--- src/rtl/proc_hier_pkg.sv ---
// Shared types and sizing for the proc_hier observability block.
// Counter width and stall-history depth defaults live here.
package proc_hier_pkg;
  localparam int CNT_W  = 32;
  localparam int HIST_D = 10;

  typedef logic [15:0] word_t;
  typedef logic [2:0]  regid_t;
endpackage

--- src/rtl/proc_hier_perf_counter.sv ---
// Free-running event counter with async active-low clear and freeze.
// Wraps modulo 2^W; used for the cycle counter and the perf counters.
module perf_counter #(
  parameter int W = 32
) (
  input  logic         clk,
  input  logic         rst_n,
  input  logic         i_en,
  input  logic         i_freeze,
  output logic [W-1:0] o_count
);
  logic [W-1:0] r_count;

  always_ff @(posedge clk or negedge rst_n) begin
    if (!rst_n)
      r_count <= '0;
    else if (i_en && !i_freeze)
      r_count <= r_count + 1'b1;
  end

  assign o_count = r_count;
endmodule

--- src/rtl/proc_hier_top.sv ---
// Trace/observability top beside core p0: qualified events, cycle count,
// fetch-stall history. PROC_PERF_CNT_EN adds the performance counters.
module proc_hier_top
  import proc_hier_pkg::*;
#(
  parameter int CNT_W  = proc_hier_pkg::CNT_W,
  parameter int HIST_D = proc_hier_pkg::HIST_D
) (
  input  logic              clk,
  input  logic              rst,
  input  word_t             pc_in,
  input  word_t             inst_in,
  input  logic              wb_reg_write,
  input  regid_t            wb_write_reg,
  input  word_t             wb_write_data,
  input  logic              id_fetch_stall,
  input  logic              wb_mem_stall,
  input  logic              fetch_stall,
  input  logic              mem_stall,
  input  logic              m_mem_read,
  input  logic              m_mem_write,
  input  word_t             m_addr,
  input  word_t             m_wdata,
  input  word_t             m_rdata,
  input  logic              icache_hit_in,
  input  logic              dcache_hit_in,
  input  logic              proc_halt,
  output word_t             pc,
  output word_t             inst,
  output logic              reg_write,
  output regid_t            write_reg,
  output word_t             write_data,
  output logic              mem_read,
  output logic              mem_write,
  output word_t             mem_addr,
  output word_t             mem_data_in,
  output word_t             mem_data_out,
  output logic              icache_req,
  output logic              icache_hit,
  output logic              dcache_req,
  output logic              dcache_hit,
  output logic              halt,
`ifdef PROC_PERF_CNT_EN
  output logic [CNT_W-1:0]  inst_count,
  output logic [CNT_W-1:0]  icache_hit_cnt,
  output logic [CNT_W-1:0]  icache_req_cnt,
  output logic [CNT_W-1:0]  dcache_hit_cnt,
  output logic [CNT_W-1:0]  dcache_req_cnt,
`endif
  output logic [CNT_W-1:0]  cycle_count,
  output logic [HIST_D-1:0] fetch_stall_hist
);
  logic              r_halted;
  logic [HIST_D-1:0] r_hist;
  logic              w_mem_ok;

  assign w_mem_ok     = ~mem_stall & ~fetch_stall;

  assign pc           = pc_in;
  assign inst         = inst_in;
  assign reg_write    = wb_reg_write & ~id_fetch_stall & ~wb_mem_stall;
  assign write_reg    = wb_write_reg;
  assign write_data   = wb_write_data;
  assign mem_read     = m_mem_read & w_mem_ok;
  assign mem_write    = m_mem_write & w_mem_ok;
  assign mem_addr     = m_addr;
  assign mem_data_in  = m_wdata;
  assign mem_data_out = m_rdata;
  assign icache_req   = ~fetch_stall;
  assign icache_hit   = icache_hit_in;
  assign dcache_req   = ~mem_stall & (m_mem_read | m_mem_write);
  assign dcache_hit   = dcache_hit_in;
  assign halt         = proc_halt;

  // Halt cycle itself is still counted; freeze starts the edge after.
  always_ff @(posedge clk or negedge rst) begin
    if (!rst) begin
      r_halted <= 1'b0;
      r_hist   <= '0;
    end else begin
      if (proc_halt)
        r_halted <= 1'b1;
      r_hist <= {fetch_stall, r_hist[HIST_D-1:1]};
    end
  end

  assign fetch_stall_hist = r_hist;

  perf_counter #(.W(CNT_W)) u_cycle (
    .clk      (clk),
    .rst_n    (rst),
    .i_en     (1'b1),
    .i_freeze (r_halted),
    .o_count  (cycle_count)
  );

`ifdef PROC_PERF_CNT_EN
  logic w_inst_ev;
  assign w_inst_ev = proc_halt | reg_write | mem_write;

  perf_counter #(.W(CNT_W)) u_inst (
    .clk(clk), .rst_n(rst), .i_en(w_inst_ev),
    .i_freeze(r_halted), .o_count(inst_count)
  );
  perf_counter #(.W(CNT_W)) u_ihit (
    .clk(clk), .rst_n(rst), .i_en(icache_hit),
    .i_freeze(r_halted), .o_count(icache_hit_cnt)
  );
  perf_counter #(.W(CNT_W)) u_ireq (
    .clk(clk), .rst_n(rst), .i_en(icache_req),
    .i_freeze(r_halted), .o_count(icache_req_cnt)
  );
  perf_counter #(.W(CNT_W)) u_dhit (
    .clk(clk), .rst_n(rst), .i_en(dcache_hit),
    .i_freeze(r_halted), .o_count(dcache_hit_cnt)
  );
  perf_counter #(.W(CNT_W)) u_dreq (
    .clk(clk), .rst_n(rst), .i_en(dcache_req),
    .i_freeze(r_halted), .o_count(dcache_req_cnt)
  );
`endif
endmodule

--- config.mk ---
export PLATFORM = asap7
export DESIGN_NAME = proc_hier_top
export DESIGN_NICKNAME = d
export VERILOG_FILES = /design/src/rtl/proc_hier_pkg.sv /design/src/rtl/proc_hier_perf_counter.sv /design/src/rtl/proc_hier_top.sv
export SDC_FILE = /design/constraint.sdc
export NUM_CORES = 1
export LEC_CHECK = 0
export ABC_AREA = 1
export BUFFER_PORTS_ARGS = -buffer_cell BUFx2_ASAP7_75t_R
export CAP_MARGIN = 15
export CORE_UTILIZATION = 38
export CORNER = BC
export DETAILED_ROUTE_END_ITERATION = 6
export PLACE_DENSITY = 0.9
export RECOVER_POWER = 100
export SYNTH_ARGS = -nofsm -noshare
export SYNTH_HDL_FRONTEND = slang
export SYNTH_SLANG_ARGS = --single-unit
--- constraint.sdc ---
# times in ps, capacitances in fF
create_clock -name clk -period 175 [get_ports clk]
set_input_delay 8.75 -clock clk [delete_from_list [all_inputs] [get_ports clk]]
set_output_delay 8.75 -clock clk [all_outputs]
set_load 0.5 [all_outputs]
### After elaboration in Yosys (flattened, before gate mapping)

Cells that the tools add are included.

| operators by class | value |
|---|---|
| multiplexer cells | 0 |
| eq/ne operators | 0 |
| div/mod/pow operators | 0 |
| bitwise logic cells | 11 |
| $mul | 0 |
| reductions and logical operators | 0 |
| order comparisons | 0 |
| add/subtract/negate cells | 1 |
| shift-type cells | 0 |

Operator list:

| operator | count |
|---|---|
| 32-bit by 1-bit adder with 32-bit output, second input constant | 1 |
| 1-bit AND | 6 |
| 1-bit NOT | 4 |
| 1-bit bitwise OR | 1 |

| word-level totals | value |
|---|---|
| memory bits (writable) | 0 |
| output and inout bits | 149 |
| input port bits | 111 |
| register bits | 43 |
| latch bits | 0 |
| ROM bits | 0 |
| memories kept | 0 |
| logic and storage cells | 15 |

### Logic depth before layout (Yosys ltp)

Gate-level depths: netlist of run 1.

| logic depth | value |
|---|---|
| depth after elaboration | 3 |
| gate-level depth with buffers | 8 |

### By module

A second synthesis of run 1 with hierarchy kept.

| second synthesis, totals | value |
|---|---|
| cell total of the unflattened synthesis | 374 |
| area total of the unflattened synthesis | 46.292 µm² |

By module, submodules not included:

| module | cells an instance | area an instance (µm²) | seq. area each (µm²) | instances |
|---|---|---|---|---|
| perf_counter | 240 | 33.155 | 12.131 | 1 |
| proc_hier_top | 134 | 13.137 | 4.170 | 1 |

### Least setup slack after synthesis of run 1

Ideal clock, no wire load.

| path | value |
|---|---|
| path type | flip-flop to flip-flop |
| start | register u_cycle.r_count[3], in the netlist u_cycle.o_count[3] |
| end | register u_cycle.r_count[21], in the netlist u_cycle.o_count[21] |
| slack | -6.8 ps |
| period minus slack after synthesis | 181.8 ps |
| buffers on the path | 0 |
| required time | 160.3 ps |
| stages on the path, launching flop included | 7 |
| arrival time | 167.1 ps |
| cell sequence | DFFASRHQNx1 > NOR2x1 > NAND2x1 > NOR2x1 > NAND2x1 > NOR2x1 > XOR2x2 |

| on the way | value |
|---|---|
| word-level cells in the longest chain between the ends | 1 |

Ends and longest elaborated chain:

| what | line | source |
|---|---|---|
| start: declaration | proc_hier_perf_counter.sv:12 | `logic [W-1:0] r_count;` |
| start signal: assignment | proc_hier_perf_counter.sv:18 | `r_count <= r_count + 1'b1;` |
| 32-bit by 1-bit adder with 32-bit output | proc_hier_perf_counter.sv:18 |  |

Every way passes these cells.
A chain may end at the register's enable or synchronous reset.

### Final worst setup path of run 1

| path | value |
|---|---|
| start | register u_cycle.r_count[0], in the netlist u_cycle.o_count[0] |
| end | register u_cycle.r_count[26], in the netlist u_cycle.o_count[26] |

The elaborated chain is that of the path after synthesis.

==> flow_metrics.env, run 1 <==
export IMPL_finalSetupViolations=17
export IMPL_first_pass_iters=2
export IMPL_cts_buffers=5
export IMPL_drc_errors=0
export IMPL_violations="setup timing"
export IMPL_endpoint_kind="flop"
export IMPL_dr_total_vias=2652
export IMPL_htree_levels=2
export IMPL_synth_async_reset_ratio=1.00
export IMPL_rows=39
export IMPL_hold_ws_ps=2.28
export IMPL_netlist_area_leader_share=0.380
export IMPL_crit_required_ps=202
export IMPL_syn_inst=352
export IMPL_ir_drop_mv=3.51
export IMPL_rrSetupSlack_ps=-8
export IMPL_cts_tree="done"
export IMPL_grt_setup_unrepaired="true"
export IMPL_fin_util=0.433
export IMPL_yosysUniqueCellTypes=24
export IMPL_ys_top_cells_by_count="BUFx2, INVx1, NOR2x1, DFFASRHQNx1, NAND2x1"
export IMPL_regArea_um2=16.3
export IMPL_min_path_cells=4
export IMPL_timing_hold_violations_final=0
export IMPL_synth_largest_area_cell="DFFASRHQNx1"
export IMPL_relSlewSlack=0.553
export IMPL_period_share=1.04
export IMPL_ys_seq_area_frac=0.380
export IMPL_fmax_mhz=5470
export IMPL_multi_input_area_um2=16.6
export IMPL_clkTransAtPathRegs_ps=29
export IMPL_clock_skew_ps=4.46
export IMPL_netlist_area_um2=42.9
export IMPL_total_power_mw=0.509
export IMPL_dr_wl_m4_um=107
export IMPL_tightest_slew_ps=143
export IMPL_grtUsageTotal=0.0603
export IMPL_yosysWarnings=1
export IMPL_gp_congestion=0.584
export IMPL_regToRegStartpoint="u_cycle.o_count[0]$_DFFE_PN0N_"
export IMPL_maxCapViolations=0
export IMPL_ant_nets=0
export IMPL_cts_root_buffer="BUFx2"
export IMPL_io_buffers=57
export IMPL_yosys_cell_count_top_type="BUFx2"
export IMPL_ys_flop_type="DFFASRHQNx1"
export IMPL_synth_area_leaders="DFFASRHQNx1, BUFx2, NOR2x1"
export IMPL_grt_pass1_wl_um=1270
export IMPL_grt_ovfl_total=0
export IMPL_drt_vias_per_instance=5.58
export IMPL_placed_cell_area_um2=45.4
export IMPL_wl_m2_um=281
export IMPL_status="finished, violations left"
export IMPL_grt_pass1_vias=2594
export IMPL_die_y_um=12.6
export IMPL_area_growth_pct=12.5
export IMPL_reg2regPathDepth=7
export IMPL_fill_cells=538
export IMPL_wl_um=806
export IMPL_cellPowerDensity_mw_per_mm2=10500
export IMPL_drv_slew=0
export IMPL_clock_path_buffers=2
export IMPL_place_hpwl_um=634
export IMPL_power_leakage_nw=24.6
export IMPL_drive_above_1_share=0.390
export IMPL_cp_max_fo=4
export IMPL_io_pins=260
export IMPL_synth_avg_cell_area_um2=0.122
export IMPL_grt_max_degree=44
export IMPL_start_kind="flop"
export IMPL_hold_path_class="input pin to flop"
export IMPL_finalWorstSetupSlack_ps=-7.83
export IMPL_cp_arrival_ps=209
export IMPL_dr_first_iter_drc_count=35
export IMPL_period_minus_slack_ps=183
export IMPL_antennaDiodeCount=0
export IMPL_avgRoutedWirePerCell_um=1.70
export IMPL_initial_core_util=0.385
export IMPL_critical_path_class="flop to flop"
export IMPL_clk_latency_ps=40
export IMPL_fin_area_um2=48.2
export IMPL_core_area_um2=111
export IMPL_reg2reg_to="u_cycle.o_count[26]$_DFFE_PN0N_"
export IMPL_dr_wl_m3_um=356
export IMPL_fin_nets=507
export IMPL_fp_dieW_um=12.6
export IMPL_holdPathEnd="fetch_stall_hist[9]$_DFF_PN0_"
export IMPL_worstHoldStart="fetch_stall"
export IMPL_synth_seq_cells=43
export IMPL_cts_sinks=43
export IMPL_dieArea_um2=159
export IMPL_dp_slack_ps=-3.11
-- placed cells by master (no fill, tap or decap), drive strengths merged --
cell type  Yosys  routed
AND2           5       5
AND3           5       5
AND4           1       1
AO21           1       1
AOI21          2       2
BUF          104     107
DFFASRHQN     43      43
INV           57      57
NAND2         36      36
NAND3          7       7
NOR2          54      54
NOR3           4       4
OA21           1       1
OR2            2       2
TIEHI          1      43
XNOR2          1       1
XOR2          28      28
-- logic make-up (layout without fill, tap and decap cells) --
group	count (synthesis)	in the layout	synth area share
xor+xnor	29	29	0.110
flops	43	43	0.380
other cells	1	43	0.00102
simple gates	114	114	0.261
compound gates	4	4	0.00986
buf+inv	161	164	0.238
-- power by group --
group	switching (mW)	leakage [nW]	total [mW]	internal, mW
logic	0.0317	19.6	0.0542	0.0225
clock network	0.117	0.565	0.214	0.0973
registers	0.00592	4.53	0.240	0.234
total	0.154	24.6	0.509	0.354
-- through the flow --
stage,instances,TNS [ps]
floorplan,394,-29.1
global placement,446,0
detailed placement,446,-13.1
CTS,468,-57.4
global route,475,-145
finish,475,-51.6
-- layout make-up --
cell class,instances,share of cell area
clock buffers,8,0.0163
inverters,57,0.0529
multi-input cells,147,0.345
flip-flops and latches,43,0.338
well taps,78,0.0472
tie cells,43,0.0390
repair buffers,99,0.162
-- flip-flops by register name, summed over array words and instances (netlist names) --
| signal | cells |
|---|---|
| r_halted | 1 |
| fetch_stall_hist | 10 |
| u_cycle.o_count | 32 |
-- worst max path at each step --
stage / startpoint / to / slack [ps] / cells after the start
after global placement: u_cycle.o_count[3]$_DFFE_PN0N_ / u_cycle.o_count[26]$_DFFE_PN0N_ / 0.5 / 8
after global routing: u_cycle.o_count[0]$_DFFE_PN0N_ / u_cycle.o_count[12]$_DFFE_PN0N_ / -14 / 7
final: u_cycle.o_count[0]$_DFFE_PN0N_ / u_cycle.o_count[26]$_DFFE_PN0N_ / -8 / 7
after floorplan: u_cycle.o_count[3]$_DFFE_PN0N_ / u_cycle.o_count[27]$_DFFE_PN0N_ / -6 / 6
after CTS: u_cycle.o_count[4]$_DFFE_PN0N_ / u_cycle.o_count[27]$_DFFE_PN0N_ / -7 / 6
after detailed placement: u_cycle.o_count[3]$_DFFE_PN0N_ / u_cycle.o_count[12]$_DFFE_PN0N_ / -3 / 8
-- what timing repair did --
action	CTS	global route
pin swaps	3	8
hold buffers	6	0
setup buffers	8	7
setup endpoints to repair	19	22
hold endpoints to repair	45	0
resized for setup	0	5
-- critical path, stage by stage (launching register included) --
cell	delay, ps
DFFASRHQNx1	59
NOR2x2	17
NAND2x2	16
NOR2x2	13
NAND2x2	17
NOR2x2	15
NAND2x1	14
XOR2x1	16
-- routing by layer --
metal | track usage | up-vias | part of all wire
M1 | - | 953 | -
M2 | 0.127 | 1324 | 0.35
M3 | 0.113 | 157 | 0.44
M4 | 0.0306 | 160 | 0.13
M5 | 0.0181 | 58 | 0.061
M6 | 0.0136 | 0 | 0.014
M7 | 0 | - | 0
No activity file was read; power rests on OpenSTA's default activity.
==> run 2: changes to the inputs <==
- TNS_END_PERCENT: not set -> 10
==> run 2 against run 1 <==
Net effect:
- the run still ends with setup timing unresolved
- setup slack better by 1.5 ps
- die area stayed put
- clock skew hardly changed
- global-route usage is 0.092 points lower
- sequential power hardly changed
- count of clock-buffer cells in the layout stayed put
- flip-flop and latch count stayed put
==> flow_metrics.env, run 2 (synthesis results as in run 1) <==
export IMPL_fin_nets=502
export IMPL_fp_dieW_um=12.6
export IMPL_cts_buffers=5
export IMPL_io_buffers=57
export IMPL_initial_core_util=0.385
export IMPL_finalWorstSetupSlack_ps=-6.29
export IMPL_post_place_cells=448
export IMPL_relSlewSlack=0.548
export IMPL_core_area_um2=111
export IMPL_grt_pass1_wl_um=1240
export IMPL_tightest_slew_ps=145
export IMPL_rows=39
export IMPL_path_cells="NOR2x2 -> NAND2x2 -> NOR2x2 -> NAND2x2 -> NOR2x2 -> NAND2x1 -> XOR2x1"
export IMPL_grtUsageTotal=0.0594
export IMPL_total_power_mw=0.513
export IMPL_cts_tree="done"
export IMPL_period_minus_slack_ps=181
export IMPL_clkTransAtPathRegs_ps=30
export IMPL_die_y_um=12.6
export IMPL_ant_nets=0
export IMPL_dieArea_um2=159
export IMPL_largest_register_ff_count=32
export IMPL_cp_arrival_ps=208
export IMPL_cp_slowest_stage_delay_ps=58
export IMPL_finalSetupViolations=12
export IMPL_fill_cells=554
export IMPL_final_common_cell="BUFx2"
export IMPL_clock_path_buffers=2
export IMPL_cellPowerDensity_mw_per_mm2=10700
export IMPL_dr_wl_m4_um=98
export IMPL_rrSetupSlack_ps=-6
export IMPL_dr_max_layer_used="M6"
export IMPL_dr_first_iter_drc_count=61
export IMPL_regToRegStartpoint="u_cycle.o_count[0]$_DFFE_PN0N_"
export IMPL_timing_hold_violations_final=0
export IMPL_cp_top_family="simple AND/OR/NAND/NOR gates"
export IMPL_period_share=1.04
export IMPL_drt_vias_per_instance=5.56
export IMPL_fin_area_um2=47.8
export IMPL_fin_cells=470
export IMPL_grt_ovfl_total=0
export IMPL_regArea_um2=16.3
export IMPL_ir_drop_mv=3.58
export IMPL_drv_slew=0
export IMPL_dr_wl_m3_um=349
export IMPL_cpMaxStageDelayCell="DFFASRHQNx1"
export IMPL_clock_skew_ps=4.46
export IMPL_drc_errors=0
export IMPL_reg2reg_to="u_cycle.o_count[18]$_DFFE_PN0N_"
export IMPL_reg2regPathDepth=7
export IMPL_cts_root_buffer="BUFx2"
export IMPL_status="finished, violations left"
export IMPL_fin_setup_tns_ps=-40.8
export IMPL_worst_path_buf_inv=0
export IMPL_grt_max_degree=44
export IMPL_hold_path_class="input pin to asynchronous set/reset pin"
export IMPL_violations="setup timing"
export IMPL_wl_m2_um=270
export IMPL_drive_above_1_share=0.388
export IMPL_clk_latency_ps=41
export IMPL_dr_total_vias=2615
export IMPL_io_pins=260
export IMPL_maxCapViolations=0
export IMPL_crit_required_ps=202
export IMPL_grt_setup_unrepaired="true"
export IMPL_place_hpwl_um=623
export IMPL_cp_max_fo=4
export IMPL_antennaDiodeCount=0
export IMPL_multi_input_area_um2=16.7
export IMPL_gp_congestion=0.587
export IMPL_wl_um=777
export IMPL_first_pass_iters=3
export IMPL_crit_top_cell="NOR2x2"
export IMPL_area_growth_pct=11.6
export IMPL_placed_cell_area_um2=45.5
export IMPL_power_leakage_nw=23.7
export IMPL_grt_pass1_vias=2598
export IMPL_avgRoutedWirePerCell_um=1.65
export IMPL_critical_path_class="flop to flop"
export IMPL_final_cell_mix="BUFx2, INVx1, NOR2x1, DFFASRHQNx1, TIEHIx1"
export IMPL_endpoint_kind="flop"
export IMPL_start_kind="flop"
export IMPL_htree_levels=2
export IMPL_cts_sinks=43
export IMPL_fmax_mhz=5520
-- run 2: cell count changes in the layout (fill, tap and decap cells not counted) --
cell     delta
NAND2x1     -1
BUFx2       +1
BUFx3       -5
NOR2x1      -1
NOR2x2      +1
NAND2x2     +1
BUFx6f      -1
-- run 2: routing by layer --
layer | up-vias | GRT usage
M1 | 946 | -
M2 | 1311 | 0.119
M3 | 149 | 0.117
M4 | 151 | 0.0318
M5 | 58 | 0.0163
M6 | 0 | 0.0136
M7 | - | 0
-- run 2: cell type report --
cell class | instances | area share
Multi-Input combinational cell | 147 | 0.350
Tap cell | 78 | 0.0476
Sequential cell | 43 | 0.341
Clock buffer | 8 | 0.0165
Tie cell | 43 | 0.0393
Timing Repair Buffer | 94 | 0.152
Inverter | 57 | 0.0534
-- run 2: through the flow --
stage | utilization | hold slack (ps) | worst slack (ps)
5_1_grt | 0.429 | 3.47 | -11.9
6_report | 0.429 | 2.69 | -6.29
2_1_floorplan | - | -8.15 | -6.47
3_5_place_dp | 0.408 | 11.1 | -3.90
4_1_cts | 0.420 | 0.131 | -8.77
3_3_place_gp | 0.408 | 10.8 | -0.312
-- run 2: worst max-delay path by stage --
| stage | start | end | slack, ps | cells past startpoint |
|---|---|---|---|---|
| global placement | u_cycle.o_count[4]$_DFFE_PN0N_ | u_cycle.o_count[26]$_DFFE_PN0N_ | -0.3 | 8 |
| finish | u_cycle.o_count[0]$_DFFE_PN0N_ | u_cycle.o_count[18]$_DFFE_PN0N_ | -6 | 7 |
| detailed placement | u_cycle.o_count[6]$_DFFE_PN0N_ | u_cycle.o_count[23]$_DFFE_PN0N_ | -4 | 6 |
| global route | u_cycle.o_count[0]$_DFFE_PN0N_ | u_cycle.o_count[18]$_DFFE_PN0N_ | -12 | 7 |
| floorplan | u_cycle.o_count[3]$_DFFE_PN0N_ | u_cycle.o_count[27]$_DFFE_PN0N_ | -6 | 6 |
| CTS | u_cycle.o_count[6]$_DFFE_PN0N_ | u_cycle.o_count[23]$_DFFE_PN0N_ | -9 | 6 |
-- run 2: power by group --
part	total, mW	switching (mW)	internal (mW)
Combinational	0.0563	0.0324	0.0239
Clock	0.217	0.119	0.0974
Sequential	0.240	0.00607	0.234
-- run 2: worst register-to-register path: stages (launching register included) --
cell	delay [ps]
DFFASRHQNx1	58
NOR2x2	19
NAND2x2	15
NOR2x2	12
NAND2x2	17
NOR2x2	15
NAND2x1	16
XOR2x1	16
-- run 2: what timing repair did --
item | in CTS | in global routing
endpoints found under the hold margin | 43 | 1
pin swaps | 2 | 9
setup buffers | 0 | 7
hold buffers | 6 | 1
cloned | 0 | 0
resized for setup | 2 | 5
setup endpoints to repair | 16 | 22
==> run 3: changes to the inputs <==
- ABC_AREA: 1 -> not set
- CORE_MARGIN: not set -> 1
- CORE_UTILIZATION: 38 -> 36
- PLACE_DENSITY: 0.9 -> not set
- PLACE_DENSITY_LB_ADDON: not set -> 0.15
==> run 3 against run 2 <==
Net effect:
- the flow still finishes with violations (setup timing)
- synthesized cell count is 18% lower
- setup slack worse by 10 ps
- routed wire length is 12% lower
- cell area is 14% lower
- area after synthesis is 14% lower
- sequential share of layout area is 5.4 points higher
- first-iteration DRC count is 21% lower
- critical path depth is 3 lower
- hold slack worse by 0.30 ps
- largest power group unchanged
==> flow_metrics.env, run 3 <==
export IMPL_status="finished, violations left"
export IMPL_violations="setup timing"
export IMPL_endpoint_kind="flop"
export IMPL_drive_above_1_share=0.438
export IMPL_grt_pass1_vias=2273
export IMPL_clk_latency_ps=39
export IMPL_antennaDiodeCount=0
export IMPL_grt_ovfl_total=0
export IMPL_wl_m2_um=257
export IMPL_path_cells="OR4x1 -> OR4x2 -> OR5x1 -> XNOR2x2"
export IMPL_maxCapViolations=0
export IMPL_cts_sinks=43
export IMPL_dieArea_um2=147
export IMPL_period_minus_slack_ps=191
export IMPL_fill_cells=574
export IMPL_yosysUniqueCellTypes=17
export IMPL_tightest_slew_ps=144
export IMPL_final_common_cell="BUFx2"
export IMPL_hold_path_class="input pin to asynchronous set/reset pin"
export IMPL_ys_flop_type="DFFASRHQNx1"
export IMPL_clock_path_buffers=2
export IMPL_multi_input_area_um2=10.9
export IMPL_yosys_cell_count_top_type="BUFx2"
export IMPL_fin_cells=403
export IMPL_dr_first_iter_drc_count=48
export IMPL_area_growth_pct=11.9
export IMPL_dr_wl_m4_um=87
export IMPL_first_pass_iters=2
export IMPL_synth_seq_cells=43
export IMPL_crit_required_ps=202
export IMPL_cp_slowest_stage_delay_ps=49
export IMPL_grtUsageTotal=0.0567
export IMPL_relSlewSlack=0.551
export IMPL_dr_total_vias=2343
export IMPL_io_pins=260
export IMPL_grt_setup_unrepaired="true"
export IMPL_post_place_cells=387
export IMPL_gp_congestion=0.527
export IMPL_finalWorstSetupSlack_ps=-16.5
export IMPL_synth_area_leaders="DFFASRHQNx1, BUFx2, XNOR2x2"
export IMPL_drt_vias_per_instance=5.81
export IMPL_power_leakage_nw=22.2
export IMPL_cpMaxStageDelayCell="DFFASRHQNx1"
export IMPL_core_area_um2=100
export IMPL_ys_seq_area_frac=0.442
export IMPL_dr_max_layer_used="M6"
export IMPL_fmax_mhz=5220
export IMPL_worst_path_buf_inv=0
export IMPL_critical_path_class="flop to flop"
export IMPL_fp_dieW_um=12.1
export IMPL_synth_largest_area_cell="DFFASRHQNx1"
export IMPL_cts_tree="done"
export IMPL_largest_register_ff_count=32
export IMPL_cts_buffers=5
export IMPL_fin_util=0.411
export IMPL_netlist_area_leader_share=0.442
export IMPL_ir_drop_mv=3.22
export IMPL_place_hpwl_um=534
export IMPL_yosysWarnings=1
export IMPL_synth_avg_cell_area_um2=0.128
export IMPL_wl_um=687
export IMPL_initial_core_util=0.367
export IMPL_clkTransAtPathRegs_ps=27
export IMPL_dr_wl_m3_um=286
export IMPL_fin_nets=441
export IMPL_cp_arrival_ps=219
export IMPL_io_buffers=57
export IMPL_finalSetupViolations=18
export IMPL_period_share=1.09
export IMPL_cts_root_buffer="BUFx2"
export IMPL_drv_slew=0
export IMPL_ys_top_cells_by_count="BUFx2, INVx1, DFFASRHQNx1, XNOR2x2, OR3x1"
export IMPL_grt_max_degree=44
export IMPL_ant_nets=0
export IMPL_syn_inst=287
export IMPL_netlist_area_um2=36.9
export IMPL_synth_async_reset_ratio=1.00
export IMPL_final_cell_mix="BUFx2, INVx1, DFFASRHQNx1, TIEHIx1, XNOR2x2"
export IMPL_clock_skew_ps=4.06
export IMPL_die_y_um=12.1
export IMPL_cp_max_fo=7
export IMPL_grt_pass1_wl_um=1090
export IMPL_avgRoutedWirePerCell_um=1.70
export IMPL_start_kind="flop"
export IMPL_htree_levels=2
export IMPL_drc_errors=0
export IMPL_regArea_um2=16.3
export IMPL_cellPowerDensity_mw_per_mm2=10800
export IMPL_timing_hold_violations_final=0
export IMPL_cp_top_family="simple AND/OR/NAND/NOR gates"
export IMPL_rows=37
-- run 3: cell types whose count changed in the layout (fill, tap and decap cells not counted), sizes merged, moves of 4 or more --
cell   change
OR2        +4
OR4       +15
OR3       +19
INV       -10
NOR3       -4
XNOR2     +29
NOR2      -50
NAND3      -7
NAND2     -36
XOR2      -28
OR5       +10
AND3       -4
-- run 3: worst paths after layout --
check | startpoint | endpoint | slack (ps) | cells after the start
setup / recovery | u_cycle.o_count[5]$_DFFE_PN0N_ | u_cycle.o_count[31]$_DFFE_PN0N_ | -16 | 4
hold / removal | rst | u_cycle.o_count[31]$_DFFE_PN0N_ | 2 | 2
setup reg to reg | u_cycle.o_count[5]$_DFFE_PN0N_ | u_cycle.o_count[31]$_DFFE_PN0N_ | -16 | 4
hold reg to reg | fetch_stall_hist[5]$_DFF_PN0_ | fetch_stall_hist[4]$_DFF_PN0_ | 30 | 1
max in group asynchronous | rst | u_cycle.o_count[14]$_DFFE_PN0N_ | 139 | 2
min in group clk | proc_halt | r_halted$_DFFE_PN0P_ | 5 | 4
-- run 3: metal layers --
| metal | global-route usage | vias up |
|---|---|---|
| M7 | 0 | - |
| M6 | 0.00981 | 0 |
| M5 | 0.0217 | 42 |
| M4 | 0.0325 | 165 |
| M3 | 0.101 | 126 |
| M2 | 0.121 | 1184 |
| M1 | - | 826 |
-- run 3: cell families after synthesis --
kind of cell	count (synthesis)	share of synthesized area
flip-flops	43	0.442
AO/OA/AOI/OAI	3	0.00830
other	1	0.00119
XOR/XNOR	30	0.133
AND/OR/NAND/NOR	59	0.154
buffers and inverters	151	0.262
-- run 3: cell type report --
type,count,share of cell area
flip-flops and latches,43,0.395
multi-input cells,92,0.265
repair buffers,98,0.181
well taps,74,0.0523
inverters,47,0.0498
tie cells,43,0.0456
clock buffers,6,0.0106
-- run 3: where the power goes --
group	leakage (nW)	internal, mW	switching [mW]
Combinational	17.4	0.0228	0.0290
Sequential	4.53	0.234	0.00269
Clock	0.261	0.0463	0.112
Total	22.2	0.303	0.144
-- run 3: repair_timing --
action / 4_1_cts / 5_1_grt
pin swaps: 18 / 7
hold endpoints to repair: 32 / 0
setup buffers: 3 / 1
hold buffers: 6 / 0
gates resized for setup: 3 / 3
endpoints found under the setup margin: 21 / 24
-- run 3: through the flow --
step | worst slack, ps | cell area (µm²) | setup TNS (ps) | power [mW] | hold WS (ps)
after floorplan | -19.4 | 38.7 | -222 | 0.313 | -8.15
after global placement | -22.0 | 40.2 | -190 | 0.294 | 12.5
after detailed placement | -23.3 | 40.2 | -210 | 0.295 | 12.9
after CTS | -19.5 | 41.4 | -155 | 0.453 | 3.44
after global routing | -21.1 | 41.3 | -240 | 0.465 | 2.89
final | -16.5 | 41.3 | -158 | 0.447 | 2.38
